Note: the PDK is modified. The flow below ran on ASAP7 with modified .lib files, in which the cells' delays, pin capacitances and power were randomly rescaled. The results are therefore not those of the original ASAP7. The other PDK files (.lef, .gds, wire RC) are unchanged.

**src/rtl/if_fetch_ctrl.sv**
```systemverilog
// if_fetch_ctrl: IF-stage fetch sequencer.
// Owns the PC and drives a synchronous-read instruction memory through a
// two-step pipeline: F1 presents pc_q on imem_addr_o, F2 holds the address
// whose data arrives on imem_rdata_i, then the IF/ID output register.
// Handles ID stalls (address replay), EX redirects (squash) and halt at END_ADDR.
// Optional feature: define IF_FETCH_PERF_CNT_EN to add saturating fetch/stall
// counters (fetch_cnt_o, stall_cnt_o).
module if_fetch_ctrl #(
  parameter logic [31:0] RESET_PC  = 32'd0,
  parameter logic [31:0] END_ADDR  = 32'd36,
  parameter int unsigned MEM_WORDS = 1024
) (
  input  logic        clk,
  input  logic        reset,
  input  logic        stall_i,
  input  logic        branch_taken_i,
  input  logic [31:0] branch_target_i,
  output logic [31:0] imem_addr_o,
  input  logic [31:0] imem_rdata_i,
  output logic [31:0] instn_o,
  output logic [31:0] instn_pc_o,
  output logic [31:0] nextpc_o,
  output logic        instn_valid_o,
  output logic        halted_o,
  output logic        misalign_o,
  output logic        range_err_o
`ifdef IF_FETCH_PERF_CNT_EN
  ,
  output logic [31:0] fetch_cnt_o,
  output logic [31:0] stall_cnt_o
`endif
);

  // First byte address beyond the instruction memory.
  localparam logic [31:0] MEM_LIMIT = 32'(MEM_WORDS * 4);

  typedef enum logic [1:0] {
    S_BOOT,
    S_RUN,
    S_HALT
  } state_t;

  state_t      state;
  logic [31:0] pc_q;      // next address to issue (F1)
  logic [31:0] f2_pc;     // address whose data is on imem_rdata_i this cycle
  logic        f2_valid;  // F2 holds a live (non-squashed) fetch
  logic [31:0] pc_inc;

  assign pc_inc = pc_q + 32'd4;

  // While stalled with a live F2 entry, re-present its address so the same
  // word comes back on the next cycle; the memory has no hold of its own.
  assign imem_addr_o = (stall_i && f2_valid) ? f2_pc : pc_q;

  // Fetch FSM plus the registered IF/ID outputs.
  always_ff @(posedge clk) begin
    if (reset) begin
      state         <= S_BOOT;
      pc_q          <= RESET_PC;
      f2_pc         <= 32'd0;
      f2_valid      <= 1'b0;
      instn_o       <= 32'd0;
      instn_pc_o    <= 32'd0;
      nextpc_o      <= RESET_PC + 32'd4;
      instn_valid_o <= 1'b0;
      halted_o      <= 1'b0;
      misalign_o    <= 1'b0;
      range_err_o   <= 1'b0;
    end else begin
      // Pulse by default; only a misaligned redirect raises it again.
      misalign_o <= 1'b0;
      case (state)
        S_BOOT: begin
          // Memory already saw pc_q this cycle, so F2 owns it next.
          f2_pc    <= pc_q;
          f2_valid <= 1'b1;
          pc_q     <= pc_inc;
          state    <= S_RUN;
        end

        S_RUN: begin
          if (branch_taken_i) begin
            // Redirect wins over stall; the in-flight F2 word is dropped.
            pc_q          <= branch_target_i & ~32'd3;
            misalign_o    <= |branch_target_i[1:0];
            f2_valid      <= 1'b0;
            instn_valid_o <= 1'b0;
          end else if (!stall_i) begin
            instn_o       <= imem_rdata_i;
            instn_pc_o    <= f2_pc;
            nextpc_o      <= f2_pc + 32'd4;
            instn_valid_o <= f2_valid;
            if (pc_q == END_ADDR) begin
              // END_ADDR itself is never fetched.
              f2_valid <= 1'b0;
              state    <= S_HALT;
            end else begin
              f2_pc    <= pc_q;
              f2_valid <= 1'b1;
              pc_q     <= pc_inc;
              if (pc_q >= MEM_LIMIT) range_err_o <= 1'b1;
            end
          end
        end

        S_HALT: begin
          // Drain the last instruction once ID accepts it; only reset leaves.
          if (!stall_i) begin
            instn_valid_o <= 1'b0;
            halted_o      <= 1'b1;
          end
        end

        default: state <= S_BOOT;
      endcase
    end
  end

`ifdef IF_FETCH_PERF_CNT_EN
  logic run_fetch;
  logic run_stall;

  assign run_fetch = (state == S_RUN) && !branch_taken_i && !stall_i && f2_valid;
  assign run_stall = (state == S_RUN) && !branch_taken_i && stall_i;

  // Saturating event counters for delivered fetches and ID stall cycles.
  always_ff @(posedge clk) begin
    if (reset) begin
      fetch_cnt_o <= 32'd0;
      stall_cnt_o <= 32'd0;
    end else begin
      if (run_fetch && (fetch_cnt_o != 32'hFFFF_FFFF)) fetch_cnt_o <= fetch_cnt_o + 32'd1;
      if (run_stall && (stall_cnt_o != 32'hFFFF_FFFF)) stall_cnt_o <= stall_cnt_o + 32'd1;
    end
  end
`endif

endmodule

```
**config.mk**
```make
export PLATFORM = asap7
export DESIGN_NAME = if_fetch_ctrl
export DESIGN_NICKNAME = d
export VERILOG_FILES = /design/src/rtl/if_fetch_ctrl.sv
export SDC_FILE = /design/constraint.sdc
export NUM_CORES = 1
export LEC_CHECK = 0
export BUFFER_PORTS_ARGS = -buffer_cell BUFx2_ASAP7_75t_R
export CAP_MARGIN = 20
export CORE_UTILIZATION = 51
export CORNER = TC
export CTS_CLUSTER_DIAMETER = 20
export DETAILED_ROUTE_END_ITERATION = 7
export PLACE_DENSITY = 0.79
export SYNTH_ARGS = -nofsm -noshare
export SYNTH_HDL_FRONTEND = slang
export SYNTH_SLANG_ARGS = --single-unit
export TC_NLDM_LIB_FILES = /design/modified/asap7sc7p5t_AO_RVT_TT_nldm_211120.lib /design/modified/asap7sc7p5t_INVBUF_RVT_TT_nldm_220122.lib /design/modified/asap7sc7p5t_OA_RVT_TT_nldm_211120.lib /design/modified/asap7sc7p5t_SIMPLE_RVT_TT_nldm_211120.lib /design/modified/asap7sc7p5t_SEQ_RVT_TT_nldm_220123.lib
```
**constraint.sdc**
```tcl
# times in ps, capacitances in fF
create_clock -name clk -period 510 [get_ports clk]
set_input_delay 127.5 -clock clk [delete_from_list [all_inputs] [get_ports clk]]
set_output_delay 127.5 -clock clk [all_outputs]
set_load 1 [all_outputs]
```
**asap7_excerpts/config.mk**
```make
# Some lines of asap7/config.mk
# A value set with ?= is a default, which the design's own settings replace.
export DONT_USE_CELLS          = *x1p*_ASAP7* *xp*_ASAP7*
export DONT_USE_CELLS          += SDF* ICG*
export IO_PLACER_H             ?= M4
export IO_PLACER_V             ?= M5
export MIN_ROUTING_LAYER       ?= M2
export MIN_CLK_ROUTING_LAYER   ?= M4
export MAX_ROUTING_LAYER       ?= M7
```
**asap7_excerpts/tech.lef**
```lef
# Some lines of asap7/lef/asap7_tech_1x_201209.lef
LAYER M1
  TYPE ROUTING ;
  DIRECTION VERTICAL ;
  PITCH 0.036 ;
  WIDTH 0.018 ;
END M1
LAYER M2
  TYPE ROUTING ;
  DIRECTION HORIZONTAL ;
  WIDTH 0.018 ;
  PITCH 0.045 0.036 ;
END M2
LAYER M3
  TYPE ROUTING ;
  DIRECTION VERTICAL ;
  PITCH 0.036 ;
  WIDTH 0.018 ;
END M3
LAYER M4
  TYPE ROUTING ;
  DIRECTION HORIZONTAL ;
  PITCH 0.048 ;
  WIDTH 0.024 ;
END M4
LAYER M5
  TYPE ROUTING ;
  DIRECTION VERTICAL ;
  PITCH 0.048 ;
  WIDTH 0.024 ;
END M5
LAYER M6
  TYPE ROUTING ;
  DIRECTION HORIZONTAL ;
  PITCH 0.064 ;
  WIDTH 0.032 ;
END M6
LAYER M7
  TYPE ROUTING ;
  DIRECTION VERTICAL ;
  PITCH 0.064 ;
  WIDTH 0.032 ;
  TYPE ROUTING ;
  DIRECTION VERTICAL ;
END M7
# Some lines of asap7/lef/asap7sc7p5t_28_R_1x_220121a.lef
SITE asap7sc7p5t
  CLASS CORE ;
  SIZE 0.054 BY 0.270 ;
END asap7sc7p5t
```
**asap7_excerpts/setRC.tcl**
```tcl
# Some lines of asap7/setRC.tcl
# Resistance in kohm and capacitance in fF, per um of wire. Final timing uses extracted values instead.
set_layer_rc -layer M2 -resistance 4.62311E-02 -capacitance 1.84542E-01
set_layer_rc -layer M3 -resistance 3.63251E-02 -capacitance 1.53955E-01
set_layer_rc -layer M4 -resistance 2.03083E-02 -capacitance 1.89434E-01
set_layer_rc -layer M5 -resistance 1.93005E-02 -capacitance 1.71593E-01
set_layer_rc -layer M6 -resistance 1.18619E-02 -capacitance 1.76146E-01
set_layer_rc -layer M7 -resistance 1.25311E-02 -capacitance 1.47030E-01
set_wire_rc -signal -resistance 3.23151E-02 -capacitance 1.73323E-01
set_wire_rc -clock -resistance 5.13971E-02 -capacitance 1.44549E-01
```
**asap7_excerpts/modified/cells.lib**
```liberty
/* modified .lib (not the original values) */
/* An excerpt, not the whole library; the values are the modified ones that the flow read. It holds,
   for a selection of cell families, the type with the most instances after synthesis (run 1). Some
   cells of the worst setup path after synthesis (run 1) are included. Delay tables are given for
   some arcs of that path, cut to the rows and columns near its slews and loads. Of an arc's
   conditions, only those that set its delay on the path are kept. Further tables are examples, with
   their first few index points only. All files have the units and conditions of the first. Other
   cells, attributes and tables are omitted. */
/* /design/modified/asap7sc7p5t_AO_RVT_TT_nldm_211120.lib (modified) */
library (asap7sc7p5t_AO_RVT_TT_nldm_211120) {
  delay_model : table_lookup;
  capacitive_load_unit (1,ff);
  leakage_power_unit : "1pW";
  time_unit : "1ps";
  voltage_unit : "1V";
  input_threshold_pct_fall : 50;
  input_threshold_pct_rise : 50;
  nom_voltage : 0.7;
  output_threshold_pct_fall : 50;
  output_threshold_pct_rise : 50;
  slew_lower_threshold_pct_fall : 10;
  slew_lower_threshold_pct_rise : 10;
  slew_upper_threshold_pct_fall : 90;
  slew_upper_threshold_pct_rise : 90;
  lu_table_template (delay_template_7x7_x1) {
    variable_1 : input_net_transition;
    variable_2 : total_output_net_capacitance;
  }
  cell (AO21x1_ASAP7_75t_R) {
    area : 0.08748;
    leakage_power () {
      value : 63.0932;
    }
    pin (Y) {
      direction : output;
      function : "(A1 * A2) + (B)";
      timing () {
        related_pin : "A2";
        timing_sense : positive_unate;
        timing_type : combinational;
        cell_fall (delay_template_7x7_x1) {
          index_1 ("10, 20, 40");
          index_2 ("0.72, 1.44, 2.88");
          values ( \
            "24.9947, 28.7094, 35.0144", \
            "28.7065, 32.411, 38.8285", \
            "34.7796, 38.6432, 45.284" \
          );
        }
      }
    }
    pin (A1) {
      direction : input;
      capacitance : 0.405898;
    }
    pin (A2) {
      direction : input;
      capacitance : 0.416115;
    }
    pin (B) {
      direction : input;
      capacitance : 0.416638;
    }
  }
}
/* /design/modified/asap7sc7p5t_INVBUF_RVT_TT_nldm_220122.lib (modified) */
library (asap7sc7p5t_INVBUF_RVT_TT_nldm_211120) {
  lu_table_template (delay_template_7x7_x1) {
    variable_1 : input_net_transition;
    variable_2 : total_output_net_capacitance;
  }
  power_lut_template (power_template_7x7_x1) {
    variable_1 : input_transition_time;
    variable_2 : total_output_net_capacitance;
  }
  cell (BUFx2_ASAP7_75t_R) {
    area : 0.0729;
    leakage_power () {
      value : 57.2989;
    }
    pin (Y) {
      direction : output;
      function : "A";
      internal_power () {
        related_pin : "A";
        rise_power (power_template_7x7_x1) {
          index_1 ("5, 10, 20");
          index_2 ("1.44, 2.88");
          values ( \
            "0.189434, 0.198493", \
            "0.185461, 0.193768", \
            "0.177191, 0.182494" \
          );
        }
      }
    }
    pin (A) {
      direction : input;
      capacitance : 0.577021;
    }
  }
  cell (BUFx3_ASAP7_75t_R) {
    area : 0.08748;
    pin (Y) {
      direction : output;
      function : "A";
      timing () {
        related_pin : "A";
        timing_sense : positive_unate;
        timing_type : combinational;
        cell_fall (delay_template_7x7_x1) {
          index_1 ("20, 40");
          index_2 ("1.44, 2.88");
          values ( \
            "27.5281, 30.2955", \
            "35.2858, 38.197" \
          );
        }
      }
    }
    pin (A) {
      direction : input;
      capacitance : 0.679957;
    }
  }
  cell (INVx1_ASAP7_75t_R) {
    area : 0.04374;
    leakage_power () {
      value : 30.6953;
    }
    pin (Y) {
      direction : output;
      function : "!A";
      timing () {
        related_pin : "A";
        timing_sense : negative_unate;
        timing_type : combinational;
        cell_rise (delay_template_7x7_x1) {
          index_1 ("5, 10, 20");
          index_2 ("0.72, 1.44, 2.88");
          values ( \
            "12.9854, 18.5015, 29.2819", \
            "16.3548, 21.8379, 32.5483", \
            "21.7952, 28.705, 39.7894" \
          );
        }
      }
    }
    pin (A) {
      direction : input;
      capacitance : 0.675722;
    }
  }
}
/* /design/modified/asap7sc7p5t_OA_RVT_TT_nldm_211120.lib (modified) */
library (asap7sc7p5t_OA_RVT_TT_nldm_211120) {
  lu_table_template (delay_template_7x7_x1) {
    variable_1 : input_net_transition;
    variable_2 : total_output_net_capacitance;
  }
  power_lut_template (power_template_7x7_x1) {
    variable_1 : input_transition_time;
    variable_2 : total_output_net_capacitance;
  }
  cell (OA211x2_ASAP7_75t_R) {
    area : 0.11664;
    leakage_power () {
      value : 64.9629;
    }
    pin (Y) {
      direction : output;
      function : "(A1 * B * C) + (A2 * B * C)";
      timing () {
        related_pin : "B";
        timing_sense : positive_unate;
        timing_type : combinational;
        when : "(A1 * A2 * C)";
        cell_fall (delay_template_7x7_x1) {
          index_1 ("5, 10");
          index_2 ("1.44, 2.88, 5.76");
          values ( \
            "64.9165, 72.3333, 84.2253", \
            "68.1455, 75.6245, 87.4464" \
          );
        }
      }
      internal_power () {
        related_pin : "C";
        when : "(!A1 * A2 * B)";
        rise_power (power_template_7x7_x1) {
          index_1 ("5, 10");
          index_2 ("1.44, 2.88, 5.76");
          values ( \
            "0.151434, 0.156409, 0.162764", \
            "0.149848, 0.154934, 0.161726" \
          );
        }
      }
    }
    pin (A1) {
      direction : input;
      capacitance : 0.385593;
    }
    pin (A2) {
      direction : input;
      capacitance : 0.408357;
    }
    pin (B) {
      direction : input;
      capacitance : 0.311111;
    }
    pin (C) {
      direction : input;
      capacitance : 0.319519;
    }
  }
}
/* /design/modified/asap7sc7p5t_SIMPLE_RVT_TT_nldm_211120.lib (modified) */
library (asap7sc7p5t_SIMPLE_RVT_TT_nldm_211120) {
  lu_table_template (delay_template_7x7_x1) {
    variable_1 : input_net_transition;
    variable_2 : total_output_net_capacitance;
  }
  cell (AND3x1_ASAP7_75t_R) {
    area : 0.08748;
    leakage_power () {
      value : 90.684;
    }
    pin (Y) {
      direction : output;
      function : "(A * B * C)";
      timing () {
        related_pin : "A";
        timing_sense : positive_unate;
        timing_type : combinational;
        cell_rise (delay_template_7x7_x1) {
          index_1 ("5, 10, 20");
          index_2 ("0.72, 1.44");
          values ( \
            "41.397, 48.5458", \
            "43.8461, 51.0842", \
            "49.263, 56.2931" \
          );
        }
      }
    }
    pin (A) {
      direction : input;
      capacitance : 0.518984;
    }
    pin (B) {
      direction : input;
      capacitance : 0.486653;
    }
    pin (C) {
      direction : input;
      capacitance : 0.486015;
    }
  }
  cell (NAND2x1_ASAP7_75t_R) {
    area : 0.08748;
    leakage_power () {
      value : 66.6019;
    }
    pin (Y) {
      direction : output;
      function : "(!A) + (!B)";
      timing () {
        related_pin : "A";
        timing_sense : negative_unate;
        timing_type : combinational;
        cell_rise (delay_template_7x7_x1) {
          index_1 ("5, 10");
          index_2 ("0.72, 1.44");
          values ( \
            "17.4335, 22.4134", \
            "20.3154, 25.4587" \
          );
        }
      }
    }
    pin (A) {
      direction : input;
      capacitance : 0.910968;
    }
    pin (B) {
      direction : input;
      capacitance : 0.911105;
    }
  }
  cell (NOR2x1_ASAP7_75t_R) {
    area : 0.08748;
    leakage_power () {
      value : 54.9821;
    }
    pin (Y) {
      direction : output;
      function : "(!A * !B)";
      timing () {
        related_pin : "A";
        timing_sense : negative_unate;
        timing_type : combinational;
        cell_rise (delay_template_7x7_x1) {
          index_1 ("5, 10, 20");
          index_2 ("0.72, 1.44, 2.88");
          values ( \
            "9.97086, 12.985, 18.923", \
            "11.5862, 14.6242, 20.593", \
            "14.151, 17.5314, 23.5323" \
          );
        }
      }
    }
    pin (A) {
      direction : input;
      capacitance : 0.781061;
    }
    pin (B) {
      direction : input;
      capacitance : 0.7934;
    }
  }
  cell (OR2x2_ASAP7_75t_R) {
    area : 0.08748;
    leakage_power () {
      value : 99.1228;
    }
    pin (Y) {
      direction : output;
      function : "(A) + (B)";
    }
    pin (A) {
      direction : input;
      capacitance : 0.395239;
    }
    pin (B) {
      direction : input;
      capacitance : 0.406196;
    }
  }
  cell (OR4x1_ASAP7_75t_R) {
    area : 0.10206;
    pin (Y) {
      direction : output;
      function : "(A) + (B) + (C) + (D)";
      timing () {
        related_pin : "D";
        timing_sense : positive_unate;
        timing_type : combinational;
        cell_fall (delay_template_7x7_x1) {
          index_1 ("40, 80");
          index_2 ("0.72, 1.44, 2.88");
          values ( \
            "80.3374, 87.9431, 100.217", \
            "89.4948, 97.3382, 110.099" \
          );
        }
      }
    }
    pin (A) {
      direction : input;
      capacitance : 0.465016;
    }
    pin (B) {
      direction : input;
      capacitance : 0.430447;
    }
    pin (C) {
      direction : input;
      capacitance : 0.427266;
    }
    pin (D) {
      direction : input;
      capacitance : 0.442441;
    }
  }
  cell (TIELOx1_ASAP7_75t_R) {
    area : 0.04374;
    leakage_power () {
      value : 0.761571;
    }
    pin (L) {
      direction : output;
      function : "0";
    }
  }
  cell (XNOR2x2_ASAP7_75t_R) {
    area : 0.16038;
    leakage_power () {
      value : 125.365;
    }
    pin (Y) {
      direction : output;
      function : "(A * B) + (!A * !B)";
      timing () {
        related_pin : "A";
        timing_sense : positive_unate;
        timing_type : combinational;
        when : "B";
        cell_rise (delay_template_7x7_x1) {
          index_1 ("5, 10");
          index_2 ("1.44, 2.88, 5.76");
          values ( \
            "30.388, 35.5164, 44.3235", \
            "31.9902, 37.1179, 45.9268" \
          );
        }
      }
    }
    pin (A) {
      direction : input;
      capacitance : 0.982382;
    }
    pin (B) {
      direction : input;
      capacitance : 0.949751;
    }
  }
}
/* /design/modified/asap7sc7p5t_SEQ_RVT_TT_nldm_220123.lib (modified) */
library (asap7sc7p5t_SEQ_RVT_TT_nldm_220123) {
  lu_table_template (delay_template_7x7) {
    variable_1 : input_net_transition;
    variable_2 : total_output_net_capacitance;
  }
  power_lut_template (passive_power_template_7x1) {
    variable_1 : input_transition_time;
  }
  cell (DFFHQNx1_ASAP7_75t_R) {
    area : 0.2916;
    leakage_power () {
      value : 149.329;
    }
    pin (QN) {
      direction : output;
      function : "IQN";
      timing () {
        related_pin : "CLK";
        timing_sense : non_unate;
        timing_type : rising_edge;
        cell_fall (delay_template_7x7) {
          index_1 ("5, 10");
          index_2 ("2.88, 5.76");
          values ( \
            "63.071, 76.3672", \
            "64.9309, 78.2275" \
          );
        }
      }
    }
    pin (CLK) {
      direction : input;
      capacitance : 0.379789;
      internal_power () {
        when : "(!D * !QN)";
        fall_power (passive_power_template_7x1) {
          index_1 ("5, 10");
          values ( \
            "0.717296, 0.713006" \
          );
        }
      }
    }
    pin (D) {
      direction : input;
      capacitance : 0.447058;
    }
    ff (IQN,IQNN) {
      clocked_on : "CLK";
      next_state : "!D";
    }
  }
}
```
The following results are with the modified .lib, not the original.
# Word level (Yosys, flattened, before mapping)
# Index checks and enable logic that the tools add are counted.
# classes
n_addsub,2
multipliers,0
div_mod_pow,0
order_cmp,1
eq_ne,10
shift,0
mux,21
bitwise,5
n_reduce_logical,14
# op_table
op,count
$mux 32,7
$pmux 32 s2,2
$add 32x3->32 const B,2
$eq 32x6->1 const B,1
$ge 32x13->1 const B,1
$ne 2x2->1 const B,5
$reduce_and 3->1,3
$reduce_and 4->1,2
$mux 1,6
$mux 2,3
$ne 3x3->1 const B,2
$pmux 2 s3,1
$not 1->1,5
$reduce_and 5->1,1
$pmux 1 s2,2
$reduce_and 2->1,2
$reduce_bool 2->1,2
$reduce_or 3->1,1
$eq 2x1->1 const B,1
$eq 2x2->1 const B,1
$logic_not 2->1,1
$reduce_or 2->1,1
$logic_and 1x1->1,1
# totals
register_bits,167
latchBits,0
ramBits,0
mem_bits_ro,0
in_bits,68
output_inout_bits,132
word_cells,64
mem_count,0

# Depth between registers and ports, before layout
# Gate-level depths: netlist (run 1).
# logic_depth
depth_word,5
mapped_depth,10
depth_no_buf,6

# Worst setup path before layout (run 1)
# OpenSTA, ideal clock, no wires.
# synth_timing
kind,reg2reg
from,register f2_pc[14]
to,register nextpc_o[30]
setup_time_ps,5.9
arrival_ps,571.9
required_ps,504.1
setup_slack_ps,-67.9
path_stages_with_launch,8
n_path_buf,1
synth_period_minus_slack_ps,577.9
cell_sequence,DFFHQNx1 OR4x1 OR5x1 OR4x1 OR3x1 AO21x1 OA211x2 BUFx3
# synth_between
elab_chain_len,1
# synth_lines
item,line_no,text
start: declaration,45,logic [31:0] f2_pc;
start signal: assignment,75,f2_pc <= pc_q;
start signal: assignment,98,f2_pc <= pc_q;
$add 32x3->32,91,nextpc_o <= f2_pc + 32'd4;
end signal: assignment,64,nextpc_o <= RESET_PC + 32'd4;
end signal: assignment,91,
end: declaration,22,"output logic [31:0] nextpc_o,"
# No other way between the ends.
# A chain may end at the register's enable or synchronous reset.

# Worst setup path after layout (run 1)
# layout_timing
from,register f2_pc[3]
to,register nextpc_o[30]
# The elaborated chain is that of the path after synthesis.

# The excerpt's cells in the synthesized netlist (run 1)
# synth_cell_usage
cell,count,area_um2
BUFx2,183,13.341
DFFHQNx1,159,46.364
INVx1,133,5.817
OA211x2,86,10.031
AO21x1,68,5.949
NAND2x1,56,4.899
AND3x1,54,4.724
OR2x2,47,4.112
NOR2x1,36,3.149
OR4x1,22,2.245
XNOR2x2,10,1.604
BUFx3,1,0.087
TIELOx1,1,0.044
types not in the excerpt (20),219,25.836
total,1075,128.202

# Slew, load and delay along the worst setup path after synthesis (run 1)
# OpenSTA, ideal clock, no wires.
# synth_launch
kind,reg2reg
launch_clk_at_ps,0.0
# synth_arcs
cell,pins,edges,input_slew_ps,load_fF,cell_delay_ps
DFFHQNx1,CLK->QN,rise->fall,0.0,4.30,67.8
OR4x1,C->Y,fall->fall,47.0,1.26,88.0
OR5x1,E->Y,fall->fall,34.5,2.93,117.4
OR4x1,D->Y,fall->fall,60.0,2.63,103.0
OR3x1,C->Y,fall->fall,51.8,1.39,74.5
AO21x1,A2->Y,fall->fall,32.3,0.31,30.3
OA211x2,B->Y,fall->fall,9.5,0.68,63.9
BUFx3,A->Y,fall->fall,24.0,0.44,27.2
# synth_capture
arrival_ps,571.9
required_ps,504.1
setup_slack_ps,-67.9

The following results are with the modified .lib, not the original.
==> results of run 1 <==
## where the power goes
part | switching (mW) | leakage, nW | internal [mW]
Clock | 0.133 | 3.75 | 0.251
Combinational | 0.0724 | 54.0 | 0.0862
Sequential | 0.0114 | 23.0 | 0.490
Total | 0.217 | 80.8 | 0.828
## worst reg2reg max path, delay by kind of cell, from the launching register on
family / cells / stage delay, ps
AND/OR/NAND/NOR: 4 / 354
AO/OA/AOI/OAI: 2 / 96
flip-flops: 1 / 58
## flip-flops by register name (all words and copies together) (netlist names)
signal         count
halted_o           1
f2_valid           1
instn_valid_o      1
instn_o           32
f2_pc             30
range_err_o        1
instn_pc_o        30
misalign_o         1
nextpc_o          30
state              2
pc_q              30
## how the worst min path moves through the flow
stage	end	slack [ps]	depth (start not counted)
after detailed placement	halted_o$_SDFFE_PP0P_	60	1
after global placement	halted_o$_SDFFE_PP0P_	60	1
after CTS	pc_q[15]$_SDFFE_PP0P_	60	3
final	halted_o$_SDFFE_PP0P_	60	1
after global routing	pc_q[14]$_SDFFE_PP0P_	59	3
after floorplan	halted_o$_SDFFE_PP0P_	56	1
## cell families after synthesis
kind of cell / count (synthesis) / synth area share, %
other: 1 / 0.0341
DFF: 159 / 36.2
xor gates and xnor gates: 19 / 2.38
and+or+nand+nor: 289 / 20.4
AOI/OAI and AO/OA: 290 / 26.0
buffers and inverters: 317 / 15.0
## stage by stage
step / total power, mW / hold slack, ps / setup TNS, ps
after floorplan: 0.633 / 56.5 / -280
after global placement: 0.673 / 59.6 / 0
after detailed placement: 0.675 / 60.1 / -3.36
after CTS: 1.04 / 59.9 / -12.5
after global routing: 1.07 / 58.8 / -48.3
final: 1.04 / 60.4 / -11.5
## cells in the final DEF (no fill, tap or decap), types with 17 or more instances in the layout
cell type  synthesis  routed
AND2x2            22      22
AND3x1            54      54
AO21x1            68      67
AO32x1            17      17
AOI211x1          22      22
AOI21x1           32      32
BUFx10             0      19
BUFx2            183     194
BUFx3              1      85
BUFx6f             0      18
DFFHQNx1         159     159
INVx1            133     131
NAND2x1           56      55
NOR2x1            36      36
OA211x2           86      86
OA21x2            34      34
OAI21x1           19      19
OR2x2             47      47
OR3x1             32      32
OR4x1             22      22
## metal layers
layer | share of wire (%) | up-vias | GRT usage, %
M5 | 2.5 | 2 | 2.28
M4 | 14 | 102 | 3.54
M6 | 0.14 | 0 | 0
M2 | 37 | 5192 | 25.9
M1 | - | 3809 | -
M7 | 0 | - | 0
M3 | 47 | 739 | 20.7
## what timing repair did
| action | 4_1_cts | 5_1_grt |
|---|---|---|
| hold buffers | 0 | 0 |
| gates cloned | 0 | 1 |
| setup buffers | 2 | 4 |
| setup endpoints to repair | 13 | 44 |
| pin swaps | 10 | 11 |
| gates resized for setup | 1 | 12 |
## cell type report
cell class	instances	area [sq um]
Clock buffer	28	5.69
Sequential cell	159	46.4
Clock inverter	4	0.292
Fill cell	1267	99.2
Multi-Input combinational cell	598	62.6
Tap cell	116	3.38
Inverter	133	5.88
Tie cell	6	0.262
Timing Repair Buffer	296	24.1
==> results.sh, run 1 <==
export IMPL_fmax_ghz=1.93
export IMPL_path_depth=6
export IMPL_place_ws_ps=-1.66
export IMPL_yosys_area_top_type="DFFHQNx1"
export IMPL_synth_cells=1075
export IMPL_vias=9844
export IMPL_final_cells=1340
export IMPL_synth_seq_area_share_pct=36.2
export IMPL_die_height_microns=17.9
export IMPL_yosysWarnings=1
export IMPL_wl_m4_microns=393
export IMPL_ys_flop_type="DFFHQNx1"
export IMPL_drc=0
export IMPL_setup_violations=2
export IMPL_cp_max_fo=5
export IMPL_m2_length_mm=1.08
export IMPL_critPathKind="register to register"
export IMPL_firstDrtPassIters=3
export IMPL_cts_root_buffer_cell="BUFx4"
export IMPL_die_w_microns=17.9
export IMPL_nets=1279
export IMPL_ant_nets=0
export IMPL_reg2regPathDepth=6
export IMPL_vdd_drop_max_mv=3.65
export IMPL_end_kind="register"
export IMPL_clk_latency_ps=112
export IMPL_failed_checks="negative setup slack"
export IMPL_placed_area_sq_um=142
export IMPL_cts_sinks=159
export IMPL_rsz0062_at_grt="yes"
export IMPL_gp_congestion=0.575
export IMPL_diodes=0
export IMPL_gr_total_overflow=0
export IMPL_synthTopCellsByCount="BUFx2, DFFHQNx1, INVx1, OA211x2, AO21x1"
export IMPL_wire_per_inst_microns=2.17
export IMPL_leakage_nw=80.8
export IMPL_grt_usage_pct=10.7
export IMPL_post_route_util_pct=60.0
export IMPL_synth_top_area_share_pct=36.2
export IMPL_critPathTopFamily="simple AND/OR/NAND/NOR gates"
export IMPL_synth_area_top_cells="DFFHQNx1, BUFx2, OA211x2"
export IMPL_numCtsBuffers=17
export IMPL_clockBufferDepth=2
export IMPL_grt_start_max_net_pins=51
export IMPL_hold_viol=0
export IMPL_port_buffers=193
export IMPL_hold_class="register to register"
export IMPL_async_flop_share_pct=0
export IMPL_critPathArrivalTime_ps=619
export IMPL_synth_cell_types=33
export IMPL_dp_hpwl_mm=2.15
export IMPL_crit_start="f2_pc[3]$_SDFFE_PP0P_"
export IMPL_hp_start="halted_o$_SDFFE_PP0P_"
export IMPL_fin_crit_sh_pct=102
export IMPL_critPathBufInv=0
export IMPL_worstSetupStartpointType="register"
export IMPL_drive_gt1_share_pct=44.4
export IMPL_post_route_min_period_ps=518
export IMPL_reg2reg_from="f2_pc[3]$_SDFFE_PP0P_"
export IMPL_areaGrowthSynthToFinish_pct=15.9
export IMPL_clk_pin_slew_ps=21
export IMPL_routed_wirelength_mm=2.91
export IMPL_critPathCapture="nextpc_o[30]$_SDFFE_PP0P_"
export IMPL_avgSynthCellArea_sq_um=0.119
export IMPL_num_io_pins=200
export IMPL_netlist_area_sq_um=128
export IMPL_synth_most_common_cell="BUFx2"
export IMPL_critPathMaxStageDelay_ps=102
export IMPL_outcome="finished, violations left"
export IMPL_fp_dieArea_sq_um=319
export IMPL_powerDensity_mw_per_mm2=7030
export IMPL_grt_pass1_wl_mm=4.46
export IMPL_rr_endpoint="nextpc_o[30]$_SDFFE_PP0P_"
export IMPL_dp_cells=1301
export IMPL_slew_headroom_pct=34.7
export IMPL_final_setup_skew_ps=7.87
export IMPL_rows=58
export IMPL_cp_required_ps=610
export IMPL_htree_levels=4
export IMPL_setup_ws_ps=-8.24
export IMPL_via_per_inst=7.35
export IMPL_initial_core_util_pct=51.7
export IMPL_drv_slew=0
export IMPL_wl_m3_mm=1.36
export IMPL_critPathSlowestCell="OR5x1"
export IMPL_cts_tree="built"
export IMPL_drt_iter0_drc=307
export IMPL_worst_slew_pin_slew_ps=209
export IMPL_reg2reg_slack_ps=-8
export IMPL_grt_pass1_vias=8736
export IMPL_crit_chain="OR5x1 -> OR3x1 -> OR4x1 -> OR3x1 -> AO21x1 -> OA211x2"
export IMPL_cpMostUsedCell="OR3x1"
export IMPL_ys_ff_latch=159
export IMPL_max_cap_violations=0
export IMPL_final_cell_area_sq_um=149
export IMPL_core_area_sq_um=248
(Power assumes the default switching activity.)
==> run 2: changes to the inputs <==
Settings changed: BUFFER_PORTS_ARGS -buffer_cell BUFx2_ASAP7_75t_R to unset, CORE_UTILIZATION 51 to 55, DONT_BUFFER_PORTS set to 1, PLACE_DENSITY 0.79 to 0.76, SKIP_CTS_REPAIR_TIMING set to 1.
The following results are with the modified .lib, not the original.
==> results.sh, run 2 (same netlist as run 1, synthesis figures left out) <==
export IMPL_outcome="finished, violations left"
export IMPL_failed_checks="negative setup slack"
export IMPL_cts_tree="built"
export IMPL_fin_crit_sh_pct=100
export IMPL_gr_total_overflow=0
export IMPL_cpMostUsedCell="OR3x1"
export IMPL_critPathKind="register to register"
export IMPL_worstSetupStartpointType="register"
export IMPL_fill_cells=1147
export IMPL_clockPowerShare_pct=34.6
export IMPL_wire_per_inst_microns=2.42
export IMPL_core_area_sq_um=230
export IMPL_die_height_microns=17.3
export IMPL_cp_required_ps=613
export IMPL_clk_pin_slew_ps=21
export IMPL_layout_common_cells="DFFHQNx1, INVx1, OA211x2"
export IMPL_cts_root_buffer_cell="BUFx4"
export IMPL_placed_area_sq_um=126
export IMPL_largest_reg_flops=32
export IMPL_post_route_min_period_ps=511
export IMPL_die_w_microns=17.3
export IMPL_diodes=0
export IMPL_htree_levels=4
export IMPL_clockBufferDepth=2
export IMPL_end_kind="register"
export IMPL_grt_pass1_vias=7744
export IMPL_final_cell_area_sq_um=132
export IMPL_rsz0062_at_grt="yes"
export IMPL_rows=56
export IMPL_total_power_mw=0.953
export IMPL_p_sw_share_pct=22.5
export IMPL_numCtsBuffers=17
export IMPL_grt_usage_pct=10.7
export IMPL_max_cap_violations=0
export IMPL_critPathMaxStageDelay_ps=99
export IMPL_drt_iter0_drc=337
export IMPL_critPathSlowestCell="OR5x1"
export IMPL_vdd_drop_max_mv=2.63
export IMPL_setup_violations=1
export IMPL_grt_pass1_wl_mm=4.13
export IMPL_drc=0
export IMPL_areaGrowthSynthToFinish_pct=2.91
export IMPL_hold_viol=0
export IMPL_grt_start_max_net_pins=57
export IMPL_setup_ws_ps=-1.25
export IMPL_initial_core_util_pct=55.7
export IMPL_firstDrtPassIters=4
export IMPL_dp_hpwl_mm=2.02
export IMPL_routed_wirelength_mm=2.74
export IMPL_p_int_mw=0.739
export IMPL_worst_slew_pin_slew_ps=155
export IMPL_port_buffers=0
export IMPL_cts_sinks=159
export IMPL_num_io_pins=200
export IMPL_via_per_inst=7.86
export IMPL_leakage_nw=71.5
export IMPL_power_switching_mw=0.214
export IMPL_fmax_ghz=1.96
export IMPL_clk_latency_ps=113
export IMPL_drive_gt1_share_pct=33.1
export IMPL_vias=8896
export IMPL_max_flop_register="instn_o"
export IMPL_powerDensity_mw_per_mm2=7220
export IMPL_final_setup_skew_ps=7.79
export IMPL_fin_setup_tns_ps=-1.25
export IMPL_hold_class="primary input to register"
export IMPL_drv_slew=0
export IMPL_fp_dieArea_sq_um=298
export IMPL_slew_headroom_pct=51.5
export IMPL_nets=1075
export IMPL_crit_chain="OR5x1 -> OR3x1 -> OR4x1 -> OR3x1 -> AO21x1 -> OA211x2"
export IMPL_gp_congestion=0.552
export IMPL_critPathArrivalTime_ps=614
export IMPL_ant_nets=0
export IMPL_seqPwrFrac_pct=52.6
export IMPL_layout_commonest_cell="DFFHQNx1"
export IMPL_cp_max_fo=4
export IMPL_pwr_share_comb_pct=12.8
==> run 2: cell types whose count changed in the layout (fill, tap and decap cells not counted), sizes merged <==
cell,delta
BUF,-211
INV,+7
==> run 2: per-layer routing <==
layer / GRT usage (%) / routed length [microns]
M2: 25.3 / 1010
M3: 20.5 / 1270
M4: 4.60 / 384
M5: 2.13 / 77
M6: 0 / 0
M7: 0 / 0
==> run 2: cell type report <==
cell class	count	area (sq um)	area share (%)
Tie cell	6	0.262	0.199
Clock inverter	11	1.04	0.785
Clock buffer	21	4.01	3.04
Sequential cell	159	46.4	35.1
Timing Repair Buffer	92	8.53	6.46
Multi-Input combinational cell	598	62.6	47.5
Tap cell	112	3.27	2.48
Inverter	133	5.86	4.44
==> run 2: path summary, 6_finish.rpt <==
kind	startpoint	end	slack (ps)	cells after the start
hold reg to reg	halted_o$_SDFFE_PP0P_	halted_o$_SDFFE_PP0P_	61	1
hold / removal	reset	f2_pc[29]$_SDFFE_PP0P_	25	1
setup reg to reg	f2_pc[3]$_SDFFE_PP0P_	nextpc_o[30]$_SDFFE_PP0P_	-1	6
setup / recovery	f2_pc[3]$_SDFFE_PP0P_	nextpc_o[30]$_SDFFE_PP0P_	-1	6
==> run 2: power by group through the flow <==
stage	logic (mW)	registers [mW]	clock network (mW)
after global routing	0.129	0.502	0.344
after CTS	0.122	0.501	0.331
after floorplan	0.109	0.523	0
final	0.122	0.501	0.329
after detailed placement	0.122	0.520	0
after global placement	0.121	0.519	0
==> run 2: critical path, delay by kind of cell (launching register included) <==
family,cells,cell delay (ps)
DFF,1,59
AOI/OAI and AO/OA,2,95
and+or+nand+nor,4,348
==> run 2: per-stage QoR <==
step                      cells  hold slack, ps  worst slack (ps)  util (%)
after floorplan            1080            56.5             -56.5         -
after detailed placement   1093            59.0              2.96      54.8
final                      1132            25.0             -1.25      57.3
after global placement     1093            58.3              7.48      54.8
after CTS                  1125            18.7              1.48      57.0
after global routing       1132            19.3             -15.5      57.3
==> run 3: changes to the inputs <==
Settings changed: PLACE_DENSITY 0.76 to 0.73.
Clock period 510 ps to 520 ps, I/O delays scaled along.
The following results are with the modified .lib, not the original.
==> results.sh, run 3 (same netlist as run 1, synthesis figures left out) <==
export IMPL_outcome="completed"
export IMPL_grt_pass1_wl_mm=4.18
export IMPL_drive_gt1_share_pct=32.7
export IMPL_drt_iter0_drc=225
export IMPL_vdd_drop_max_mv=2.43
export IMPL_cpMostUsedCell="OR3x1"
export IMPL_fin_crit_sh_pct=99.4
export IMPL_critPathArrivalTime_ps=620
export IMPL_hold_end="f2_pc[23]$_SDFFE_PP0P_"
export IMPL_routed_wirelength_mm=2.77
export IMPL_drv_slew=0
export IMPL_max_cap_violations=0
export IMPL_pwr_share_comb_pct=12.6
export IMPL_hold_depth=1
export IMPL_wire_per_inst_microns=2.47
export IMPL_fmax_ghz=1.93
export IMPL_largest_reg_flops=32
export IMPL_dp_hpwl_mm=2.02
export IMPL_worstSetupStartpointType="register"
export IMPL_critPathBufInv=0
export IMPL_p_int_mw=0.750
export IMPL_rows=56
export IMPL_critPathKind="register to register"
export IMPL_nets=1066
export IMPL_rsz0062_at_grt="yes"
export IMPL_total_power_mw=0.957
export IMPL_fp_dieArea_sq_um=298
export IMPL_worst_slew_pin_slew_ps=139
export IMPL_initial_core_util_pct=55.7
export IMPL_cts_root_buffer_cell="BUFx4"
export IMPL_num_io_pins=200
export IMPL_diodes=0
export IMPL_leakage_nw=71.1
export IMPL_firstDrtPassIters=4
export IMPL_via_per_inst=7.95
export IMPL_hold_viol=0
export IMPL_end_kind="register"
export IMPL_cp_required_ps=623
export IMPL_setup_violations=0
export IMPL_reg2reg_from="f2_pc[3]$_SDFFE_PP0P_"
export IMPL_cts_sinks=159
export IMPL_port_buffers=0
export IMPL_slew_headroom_pct=56.6
export IMPL_cts_tree="built"
export IMPL_reg2regPathDepth=6
export IMPL_grt_start_max_net_pins=52
export IMPL_clockBufferDepth=2
export IMPL_clockPowerShare_pct=36.1
export IMPL_seqPwrFrac_pct=51.3
export IMPL_vias=8932
export IMPL_die_w_microns=17.3
export IMPL_powerDensity_mw_per_mm2=7270
export IMPL_hold_class="primary input to register"
export IMPL_critPathSlowestCell="OR5x1"
export IMPL_gr_total_overflow=0
export IMPL_critPathMaxStageDelay_ps=100
export IMPL_gp_congestion=0.557
export IMPL_reg2reg_slack_ps=3
export IMPL_drc=0
export IMPL_grt_usage_pct=10.9
export IMPL_die_height_microns=17.3
export IMPL_ant_nets=0
export IMPL_clk_pin_slew_ps=21
export IMPL_power_switching_mw=0.207
export IMPL_hp_start="reset"
export IMPL_layout_common_cells="DFFHQNx1, INVx1, OA211x2"
export IMPL_htree_levels=4
export IMPL_final_setup_skew_ps=9.64
export IMPL_rr_endpoint="nextpc_o[30]$_SDFFE_PP0P_"
export IMPL_critPathTopFamily="simple AND/OR/NAND/NOR gates"
export IMPL_cp_max_fo=5
export IMPL_numCtsBuffers=17
export IMPL_grt_pass1_vias=7813
export IMPL_clk_latency_ps=116
export IMPL_post_route_util_pct=57.2
export IMPL_max_flop_register="instn_o"
export IMPL_p_sw_share_pct=21.6
export IMPL_layout_commonest_cell="DFFHQNx1"
export IMPL_crit_chain="OR5x1 -> OR3x1 -> OR4x1 -> OR3x1 -> AO21x1 -> OA211x2"
export IMPL_post_route_min_period_ps=517
export IMPL_core_area_sq_um=230
export IMPL_areaGrowthSynthToFinish_pct=2.69
## run 3: cell types whose count changed in the layout (fill, tap and decap cells not counted)
cell | previous run | this run
INVx2 | 0 | 1
AO21x2 | 0 | 1
INVx1 | 132 | 131
BUFx2 | 1 | 0
INVx5 | 6 | 1
BUFx16f | 0 | 2
AO21x1 | 68 | 67
BUFx3 | 82 | 72
INVx3 | 1 | 4
BUFx6f | 8 | 10
## run 3: power groups by stage
stage          combinational [mW]  clock (mW)  sequential, mW
2_1_floorplan               0.107           0           0.513
3_3_place_gp                0.119           0           0.509
3_5_place_dp                0.119           0           0.509
4_1_cts                     0.120       0.346           0.492
5_1_grt                     0.126       0.356           0.492
6_report                    0.120       0.346           0.491
## run 3: worst register-to-register path, stage delays in order, from the launching register on
cell and delay (ps):
DFFHQNx1 60, OR5x1 101, OR3x1 88, OR4x1 92, OR3x1 71, AO21x1 31
OA211x2 65
## run 3: routing by layer
metal  track usage (%)  wire length [microns]
M3                20.7                   1290
M2                25.7                   1030
M7                   0                      0
M4                4.13                    354
M6                   0                      0
M5                2.82                     93
## run 3: per-stage QoR
| step | std cells | hold slack, ps | setup slack (ps) | instance area, sq um | TNS, ps |
|---|---|---|---|---|---|
| global route | 1123 | 12.3 | -8.09 | 132 | -14.4 |
| floorplan | 1080 | 56.5 | -46.5 | 129 | -188 |
| global placement | 1088 | 58.2 | 13.8 | 126 | 0 |
| finish | 1123 | 15.9 | 2.91 | 132 | 0 |
| CTS | 1120 | 19.1 | 2.10 | 131 | 0 |
| detailed placement | 1088 | 58.9 | 6.83 | 126 | 0 |
## run 3: worst max-delay path by stage
stage,endpoint,from,slack [ps],cells after the start
after floorplan,nextpc_o[30]$_SDFFE_PP0P_,f2_pc[14]$_SDFFE_PP0P_,-46,7
after global placement,pc_q[21]$_SDFFE_PP0P_,pc_q[27]$_SDFFE_PP0P_,14,8
after detailed placement,pc_q[27]$_SDFFE_PP0P_,pc_q[6]$_SDFFE_PP0P_,7,7
after CTS,nextpc_o[30]$_SDFFE_PP0P_,f2_pc[4]$_SDFFE_PP0P_,2,6
after global routing,nextpc_o[30]$_SDFFE_PP0P_,f2_pc[3]$_SDFFE_PP0P_,-8,6
final,nextpc_o[30]$_SDFFE_PP0P_,f2_pc[3]$_SDFFE_PP0P_,3,6
## run 3: area by class of cell
class | count | area [sq um]
Sequential cell | 159 | 46.4
Timing Repair Buffer | 83 | 7.87
Fill cell | 1142 | 98.6
Tie cell | 6 | 0.262
Clock inverter | 9 | 0.744
Multi-Input combinational cell | 598 | 62.6
Inverter | 133 | 5.88
Tap cell | 112 | 3.27
Clock buffer | 23 | 4.65
